--- config.mk ---
export PLATFORM = asap7
export DESIGN_NAME = sequence_detector
export DESIGN_NICKNAME = d
export VERILOG_FILES = /design/src/rtl/sequence_detector.sv
export SDC_FILE = /design/constraint.sdc
export NUM_CORES = 1
export LEC_CHECK = 0
export CAP_MARGIN = 30
export CORE_MARGIN = 1
export CORE_UTILIZATION = 28
export CORNER = TC
export DETAILED_ROUTE_END_ITERATION = 10
export DONT_BUFFER_PORTS = 1
export SYNTH_ARGS = -nofsm -noshare
export SYNTH_HDL_FRONTEND = slang
export SYNTH_SLANG_ARGS = --single-unit
--- constraint.sdc ---
# times in ps, capacitances in fF
create_clock -name clock -period 310 [get_ports clock]
set_clock_uncertainty 15 [all_clocks]
set_input_delay 62 -clock clock [delete_from_list [all_inputs] [get_ports clock]]
set_output_delay 62 -clock clock [all_outputs]
set_load 0.5 [all_outputs]
--- src/rtl/sequence_detector.sv ---
// Serial pattern detector: compares the last WIDTH accepted bits against a loaded pattern.
// Optional saturating match counter enabled by defining SEQUENCE_DETECTOR_COUNT_EN.
module sequence_detector #(
    parameter int WIDTH       = 4,
    parameter int COUNT_WIDTH = 8
) (
    input  logic                   clock,
    input  logic                   reset,
    input  logic                   load,
    input  logic [WIDTH-1:0]       pattern,
    input  logic                   overlap,
    input  logic                   en,
    input  logic                   a,
    output logic                   armed,
    output logic                   y,
    output logic [COUNT_WIDTH-1:0] match_count
);

    localparam int FILL_W = $clog2(WIDTH + 1);
    localparam logic [FILL_W-1:0] FILL_FULL = FILL_W'(WIDTH);

    typedef enum logic [1:0] {
        ST_IDLE   = 2'd0,
        ST_SEARCH = 2'd1,
        ST_MATCH  = 2'd2
    } state_t;

    state_t             state_r;
    state_t             state_next_s;
    logic [WIDTH-1:0]   pattern_r;
    logic               overlap_r;
    logic [WIDTH-1:0]   history_r;
    logic [WIDTH-1:0]   history_next_s;
    logic [FILL_W-1:0]  fill_r;
    logic [FILL_W-1:0]  fill_next_s;
    logic [WIDTH-1:0]   h_shift_s;
    logic [FILL_W-1:0]  f_inc_s;
    logic               match_s;
    logic               y_r;
    logic               armed_r;

    // Candidate history/fill after accepting the current bit, and match test
    always_comb begin
        h_shift_s = {history_r[WIDTH-2:0], a};
        if (fill_r == FILL_FULL) begin
            f_inc_s = FILL_FULL;
        end else begin
            f_inc_s = fill_r + FILL_W'(1);
        end
        match_s = (f_inc_s == FILL_FULL) && (h_shift_s == pattern_r);
    end

    // Next-state logic; load overrides any stream activity
    always_comb begin
        state_next_s   = state_r;
        history_next_s = history_r;
        fill_next_s    = fill_r;
        if (load) begin
            state_next_s   = ST_SEARCH;
            history_next_s = {WIDTH{1'b0}};
            fill_next_s    = {FILL_W{1'b0}};
        end else begin
            case (state_r)
                ST_IDLE: begin
                    state_next_s = ST_IDLE;
                end
                ST_SEARCH, ST_MATCH: begin
                    if (!en) begin
                        state_next_s = ST_SEARCH;
                    end else if (match_s) begin
                        state_next_s = ST_MATCH;
                        if (overlap_r) begin
                            history_next_s = h_shift_s;
                            fill_next_s    = FILL_FULL;
                        end else begin
                            history_next_s = {WIDTH{1'b0}};
                            fill_next_s    = {FILL_W{1'b0}};
                        end
                    end else begin
                        state_next_s   = ST_SEARCH;
                        history_next_s = h_shift_s;
                        fill_next_s    = f_inc_s;
                    end
                end
                default: begin
                    state_next_s   = ST_IDLE;
                    history_next_s = {WIDTH{1'b0}};
                    fill_next_s    = {FILL_W{1'b0}};
                end
            endcase
        end
    end

    // State, pattern and history registers; outputs registered from the next state
    always_ff @(posedge clock) begin
        if (reset) begin
            state_r   <= ST_IDLE;
            pattern_r <= {WIDTH{1'b0}};
            overlap_r <= 1'b0;
            history_r <= {WIDTH{1'b0}};
            fill_r    <= {FILL_W{1'b0}};
            y_r       <= 1'b0;
            armed_r   <= 1'b0;
        end else begin
            state_r   <= state_next_s;
            history_r <= history_next_s;
            fill_r    <= fill_next_s;
            y_r       <= (state_next_s == ST_MATCH);
            armed_r   <= (state_next_s != ST_IDLE);
            if (load) begin
                pattern_r <= pattern;
                overlap_r <= overlap;
            end
        end
    end

    assign y     = y_r;
    assign armed = armed_r;

`ifdef SEQUENCE_DETECTOR_COUNT_EN
    localparam logic [COUNT_WIDTH-1:0] COUNT_MAX = {COUNT_WIDTH{1'b1}};

    logic                   match_event_s;
    logic [COUNT_WIDTH-1:0] count_r;

    assign match_event_s = !load && (state_r != ST_IDLE) && en && match_s;

    // Saturating match counter, cleared by load
    always_ff @(posedge clock) begin
        if (reset) begin
            count_r <= {COUNT_WIDTH{1'b0}};
        end else if (load) begin
            count_r <= {COUNT_WIDTH{1'b0}};
        end else if (match_event_s && (count_r != COUNT_MAX)) begin
            count_r <= count_r + COUNT_WIDTH'(1);
        end
    end

    assign match_count = count_r;
`else
    assign match_count = {COUNT_WIDTH{1'b0}};
`endif

endmodule

==> impl_metrics.ini, run 1 <==
[outcome]
status = finished, final reports clean

[cts]
numCtsBuffers = 3
cts_root_buf = BUFx2
cts_tree = built
h-tree-depth = 1
clock_path_buffers = 2
numClockSinks = 14
insertion_delay_ps = 42
postCtsSetupBuffers = 0
ctsHoldBuffers = 0
cts_resized = 0
path_clk_slew_ps = 25

[timing]
finalWorstSetupSlack_ps = 71.7
fmax_mhz = 4200
slew_headroom = 0.732
finalCritPeriodShare = 0.769
worstMarginPinSlew_ps = 85.8
setup_tns_ps = 0
setup_violations = 0
timing.hold.ws_ps = 10.1
finalMaxSlewViolations = 0
final.min_clock_period_ps = 238
finalHoldViolCount = 0
rsz0062_at_grt = false

[logic_synthesis]
synth-seq-area-share = 0.384
synthCells = 84
synth-warning-count = 1
netlist_area_um2 = 10.6
synth.top_cell.area_share = 0.384
synth_seq_cells = 14
netlist_top_cells_area = DFFHQNx1 (38%), OA211x2 (8.8%), NAND2x1 (6.6%)
synth_cell_types = 18
syn_avg_cell_area_um2 = 0.127
yosys.area.top_type = DFFHQNx1

[hold_path]
hp-start = load
hold_path_class = in -> reg

[critical_path]
cp.required_ps = 325
cp_data_arrival_time_ps = 253
critPathLaunch = fill_r[0]
critPathMaxFanout = 6
worst_path_max_delay_cell = DFFHQNx1
startpoint_type = register
cp_top_family = simple AND/OR/NAND/NOR gates
worstReg2RegStart = fill_r[0]
ff2ff_setup_slack_ps = 72
crit_buf_inv = 0
endpoint_kind = register
slowest_delay_ps = 76
crit_type = reg -> reg
path_cells = NOR2x1 > AND2x2 > OA211x2 > OR3x1 > AOI21x1

[global_routing]
grt_pass1_vias = 670
grt_first_pass_wirelength_um = 275
grt_max_degree = 12
grt_overflow = 0
grt_usage = 0.0322

[detailed_routing]
drc_errors = 0
first_iter_violations = 10
drt_wl_total_um = 160
drtAntennaViolNets = 0
drt_first_pass_iters = 3
vias_per_cell = 4.85
wl_per_cell_um = 1.24
vias = 626

[floorplan]
design.core.area_um2 = 36.2
start_util = 0.293
io_pins = 20
die_area_um2 = 66.6
die_w_um = 8.16
die_y_um = 8.16
rows = 22

[power_and_ir_drop]
leakage_nw = 8.84
peakVddDrop_mv = 1.95
powerDensity_nw_per_um2 = 8110
power_mw = 0.0955

[place]
pre_cts_ws_ps = 70.9
portBuffers = 0
hpwlAfterDp_um = 137
routabilityCongestion = 0.500

[cells_and_area]
antenna_cells = 0
drive_above_1_share = 0.341
syn_to_final_growth_pct = 10.8
fillers = 183
fin_nets = 97

[flow_run]
maxCapViolations = 0
-- final cells by class --
type	instances	area [µm²]	area share
Clock buffer	3	0.219	0.0186
Inverter	9	0.394	0.0334
Multi-Input combinational cell	51	5.45	0.463
Sequential cell	14	4.08	0.347
Tap cell	44	1.28	0.109
Tie cell	8	0.350	0.0297
-- state kept, by name (all words and copies together), names as in the netlist --
signal and cells:
pattern_r 4, fill_r 3, history_r 3, state_r 2, armed 1, overlap_r 1
-- per-layer routing --
layer  routed length [µm]  global-route usage  vias to the layer above
M7                      0                   0                        -
M6                      0                   0                        0
M5                      8              0.0130                        0
M4                     18              0.0235                       11
M3                     72              0.0600                       34
M2                     61              0.0626                      316
M1                      -                   -                      265
-- cell usage in the layout (no fill, tap or decap) --
master	n
AND2x2	4
AND3x1	1
AND4x1	4
AOI21x1	4
BUFx2	3
DFFHQNx1	14
INVx1	9
MAJx2	1
NAND2x1	8
NOR2x1	4
OA211x2	8
OA21x2	3
OAI22x1	1
OR2x2	4
OR3x1	3
TIELOx1	8
XNOR2x2	4
XOR2x2	2
-- worst register-to-register path, delay by kind of cell, from the launching register on --
| kind | cells | stage delay (ps) |
|---|---|---|
| simple gates | 3 | 85 |
| compound gates | 2 | 50 |
| flops | 1 | 76 |
-- logic make-up after synthesis --
group	count (synthesis)	synth area share
AOI/OAI and AO/OA	16	0.174
xor gates and xnor gates	6	0.0905
adders and majority gates	1	0.0123
buffers and inverters	18	0.0988
DFF	14	0.384
other	1	0.00412
and+or+nand+nor	28	0.236
-- synthesized netlist by cell type (all sizes together) --
cell type	number
OAI22	1
DFFHQN	14
OR3	3
AND2	4
NOR2	4
AND3	1
XOR2	2
AND4	4
INV	9
AOI21	4
TIELO	1
OR2	4
MAJ	1
XNOR2	4
OA211	8
BUF	9
NAND2	8
OA21	3
-- stage by stage --
step                      cell area (µm²)   util  instances
after global placement               11.6  0.319        126
after detailed placement             11.6  0.319        126
final                                11.8  0.325        129
after global routing                 11.8  0.325        129
after floorplan                      10.9      -         91
after CTS                            11.8  0.325        129
-- worst paths after layout --
kind | end | cells past startpoint
setup / recovery | history_r[2] | 5
hold / removal | armed | 1
setup reg to reg | history_r[2] | 5
hold reg to reg | history_r[2] | 2
-- power by group --
part           switching [mW]  internal, mW  leakage [nW]
clock network          0.0167        0.0101         0.205
logic                 0.00576       0.00620          5.51
registers             0.00165        0.0551          3.13
Note: power is estimated with default switching activity, not from simulation.
==> run 2, diff against run 1 <==
- clock period: 310 -> 220 ps (I/O delays scaled with it)
==> run 2 against run 1 <==
Against the previous run: the flow now finishes with violations (setup timing); final area grew 15%; die area did not move; critical endpoint is now history_r[1]; cell count rose by 16%; register-to-register slack got worse by 83 ps; via count rose by 17%; routed wire length is 12% higher; largest power group unchanged; critical path depth did not move; setup slack got worse by 83 ps.
==> impl_metrics.ini, run 2 (synthesized netlist as in run 1, its figures left out) <==
[outcome]
status = finished, violations left
violations = setup timing

[cts]
cts_tree = built
clock_path_buffers = 2
numCtsBuffers = 3
insertion_delay_ps = 43
h-tree-depth = 1
numClockSinks = 14
cts_resized = 0
path_clk_slew_ps = 27
cts_root_buf = BUFx2

[floorplan]
design.core.area_um2 = 36.2
io_pins = 20
die_y_um = 8.16
die_w_um = 8.16
die_area_um2 = 66.6
rows = 22
start_util = 0.293

[timing]
finalHoldViolCount = 0
final.min_clock_period_ps = 231
finalWorstSetupSlack_ps = -11.4
timing.hold.ws_ps = 2.02
setup_violations = 4
finalCritPeriodShare = 1.05
finalMaxSlewViolations = 0
worstMarginPinSlew_ps = 87.1
slew_headroom = 0.728
fmax_mhz = 4320
rsz0062_at_grt = true

[critical_path]
endpoint_kind = register
crit_type = reg -> reg
cp_data_arrival_time_ps = 249
startpoint_type = register
critPathMaxFanout = 4
cp.required_ps = 238

[place]
portBuffers = 0
pre_cts_ws_ps = -16.6
dpl_cell_area_um2 = 12.2
routabilityCongestion = 0.492
hpwlAfterDp_um = 144

[detailed_routing]
top_layer = M5
wl_per_cell_um = 1.19
drt_wl_total_um = 179
m4WireLength_um = 17
drc_errors = 0
vias = 731
vias_per_cell = 4.87
drtAntennaViolNets = 0
first_iter_violations = 12
routed-wl-m3_um = 87
drt-m2-wl_um = 66
drt_first_pass_iters = 2

[cells_and_area]
top_regs = pattern_r (4), fill_r (3), history_r (3)
syn_to_final_growth_pct = 27.0
fin_area_um2 = 13.5
final_common_cell = DFFHQNx1
largest-register = pattern_r
fin_nets = 117
drive_above_1_share = 0.472
antenna_cells = 0
mostFrequentLayoutCells = DFFHQNx1 (14), BUFx2 (13), BUFx3 (10), INVx1 (9)
largest_reg_flops = 4

[global_routing]
grt_overflow = 0
grt_pass1_vias = 746
grt_usage = 0.0365
grt_first_pass_wirelength_um = 307
grt_max_degree = 12

[power_and_ir_drop]
powerDensity_nw_per_um2 = 11200
peakVddDrop_mv = 2.67
leakage_nw = 11.3
power_mw = 0.151

[hold_path]
hold_path_class = in -> reg

[flow_run]
maxCapViolations = 0
[run 2: metrics by stage]
stage                     utilization  TNS, ps  std cells
final                           0.372    -34.0        150
after global routing            0.372    -50.8        150
after CTS                       0.370    -31.0        149
after detailed placement        0.336    -52.5        133
after global placement          0.336    -32.0        133
after floorplan                     -    -33.4         91
[run 2: final cells by class]
class / count / area, µm²
tie cells: 8 / 0.350
flip-flops and latches: 14 / 4.08
inverters: 9 / 0.394
well taps: 44 / 1.28
multi-input cells: 51 / 5.45
clock buffers: 4 / 0.335
repair buffers: 20 / 1.60
fillers: 191 / 22.7
[run 2: power breakdown]
group	leakage [nW]	internal, mW	switching (mW)	total (mW)
registers	3.13	0.0776	0.00182	0.0795
logic	7.83	0.0139	0.0101	0.0240
clock network	0.341	0.0223	0.0249	0.0472
total	11.3	0.114	0.0368	0.151
[run 2: worst paths after layout]
kind,start,endpoint,slack [ps],depth (start not counted)
setup / recovery,history_r[1],history_r[1],-11,5
setup reg to reg,history_r[1],history_r[1],-11,5
hold reg to reg,history_r[2],history_r[2],58,2
hold / removal,reset,armed,2,2
[run 2: per-layer routing]
layer / track usage / vias up
M1: - / 306
M2: 0.0666 / 375
M3: 0.0753 / 39
M4: 0.0223 / 11
M5: 0.0149 / 0
M6: 0 / 0
M7: 0 / -
[run 2: timing repair]
item                                   CTS  global route
hold buffers                             9             1
cloned                                   0             0
setup endpoints to repair                4             4
endpoints found under the hold margin    8             3
setup buffers                            3             0
[run 2: critical path, cell delays in order, from the launching register on]
cell and delay, ps:
DFFHQNx1 61, XNOR2x2 40, AND4x1 18, OA211x2 40
OR3x1 33, AOI21x1 13
==> run 3, diff against run 2 <==
==> constraint.sdc (replaced) <==
# times in ps, capacitances in fF
create_clock -name clock -period 220 [get_ports clock]
set_clock_uncertainty 15 [all_clocks]
set_input_delay 33 -clock clock [delete_from_list [all_inputs] [get_ports clock]]
set_output_delay 33 -clock clock [all_outputs]
set_load 0.5 [all_outputs]
==> run 3 against run 2 <==
Against the previous run: the run still ends with setup timing unresolved; non-clock buffer count up 1; total power up 0.48%; cell count increased by 0.67%; critical endpoint unchanged; final area up 0.54%; core utilization increased by 0.20 points; hold slack better by 1.0 ps; register-to-register slack hardly changed; first-iteration DRC count is 42% higher.
==> impl_metrics.ini, run 3 (synthesized netlist as in run 1, its figures left out) <==
[cells_and_area]
drive_above_1_share = 0.477
fillers = 194
mostFrequentLayoutCells = DFFHQNx1 (14), BUFx2 (14), BUFx3 (10), INVx1 (9)
postLayoutCoreUtil = 0.374
syn_to_final_growth_pct = 27.7
fin_cells = 151
top_regs = pattern_r (4), fill_r (3), history_r (3)
largest_reg_flops = 4
largest-register = pattern_r
multi_input_area_um2 = 5.45
antenna_cells = 0
fin_nets = 118
seqCellArea_um2 = 4.08

[timing]
worstMarginPinSlew_ps = 87.0
finalCritPeriodShare = 1.05
finalMaxSlewViolations = 0
finalHoldViolCount = 0
rsz0062_at_grt = true
final.min_clock_period_ps = 231
setup_violations = 4
finalWorstSetupSlack_ps = -11.1
slew_headroom = 0.728
fmax_mhz = 4330

[power_and_ir_drop]
combPwrFrac = 0.164
powerDensity_nw_per_um2 = 11200
p_clk_frac = 0.311
p_seq_frac = 0.525
swShare = 0.246
leakage_nw = 11.4
cellInternalPower_mw = 0.114
peakVddDrop_mv = 2.69
switchingPower_mw = 0.0372

[detailed_routing]
drt_wl_total_um = 180
vias_per_cell = 4.88
drc_errors = 0
vias = 737
wl_per_cell_um = 1.19
drt_first_pass_iters = 2
first_iter_violations = 17
drtAntennaViolNets = 0

[cts]
insertion_delay_ps = 42
numClockSinks = 14
numCtsBuffers = 3
cts_root_buf = BUFx2
clock_path_buffers = 2
path_clk_slew_ps = 26
h-tree-depth = 1
cts_tree = built

[floorplan]
design.core.area_um2 = 36.2
io_pins = 20
die_w_um = 8.16
rows = 22
die_area_um2 = 66.6
die_y_um = 8.16
start_util = 0.293

[critical_path]
worstReg2RegStart = history_r[1]
slowest_delay_ps = 61
cp_data_arrival_time_ps = 249
crit_type = reg -> reg
startpoint_type = register
critPathMaxFanout = 4
reg2regPathDepth = 5
cp.required_ps = 238
critPathLaunch = history_r[1]
path_cells = XNOR2x2 > AND4x1 > OA211x2 > OR3x1 > AOI21x1
endpoint_kind = register
worst_path_max_delay_cell = DFFHQNx1

[global_routing]
grt_first_pass_wirelength_um = 309
grt_usage = 0.0365
grt_pass1_vias = 762
grt_overflow = 0
grt_max_degree = 12

[place]
portBuffers = 0
routabilityCongestion = 0.492
dp.cells = 133
hpwlAfterDp_um = 144

[hold_path]
hp-start = reset
hold_path_class = in -> reg
hold_path_depth = 3

[outcome]
status = finished, violations left
violations = setup timing

[flow_run]
maxCapViolations = 0
run 3: cell type report:
cell class	count	share of cell area
inverter	9	0.0290
clock buffer	4	0.0247
timing repair buffer	21	0.124
sequential	14	0.301
multi-input combinational	51	0.402
tie	8	0.0258
tap	44	0.0945
run 3: routing by layer:
layer | wire [µm] | part of all wire | global-route usage
M7 | 0 | 0 | 0
M4 | 14 | 0.078 | 0.0211
M3 | 89 | 0.49 | 0.0763
M2 | 68 | 0.38 | 0.0666
M5 | 7 | 0.039 | 0.0149
M6 | 0 | 0 | 0
run 3: power groups by stage:
stage	clock (mW)	sequential [mW]	combinational, mW
after detailed placement	0	0.0826	0.0198
after global placement	0	0.0826	0.0196
after CTS	0.0477	0.0795	0.0248
final	0.0470	0.0795	0.0249
after global routing	0.0503	0.0796	0.0261
after floorplan	0	0.0828	0.0181
run 3: final timing paths:
check	end	slack [ps]
setup / recovery	history_r[1]	-11
hold / removal	fill_r[2]	3
setup reg to reg	history_r[1]	-11
hold reg to reg	history_r[2]	58
run 3: timing repair:
action | CTS | global route
setup buffers | 3 | 0
hold buffers | 11 | 0
gates cloned | 0 | 0
gates resized for setup | 0 | 0
setup endpoints to repair | 4 | 4
endpoints found under the hold margin | 14 | 0
run 3: critical path, delay by kind of cell, from the launching register on:
family | cells | cell delay, ps
AO/OA/AOI/OAI | 2 | 54
XOR/XNOR | 1 | 40
flip-flops | 1 | 61
AND/OR/NAND/NOR | 2 | 51
run 3: per-stage QoR:
stage / worst slack (ps) / hold slack (ps) / instance area, µm² / setup TNS, ps / power [mW]
2_1_floorplan: -11.2 / 30.3 / 10.9 / -33.4 / 0.101
3_3_place_gp: -11.1 / 30.9 / 12.2 / -32.0 / 0.102
3_5_place_dp: -16.6 / 30.9 / 12.2 / -52.5 / 0.102
4_1_cts: -11.2 / 2.61 / 13.6 / -31.6 / 0.152
5_1_grt: -15.2 / 0.369 / 13.6 / -50.7 / 0.156
6_report: -11.1 / 3.06 / 13.6 / -33.9 / 0.151
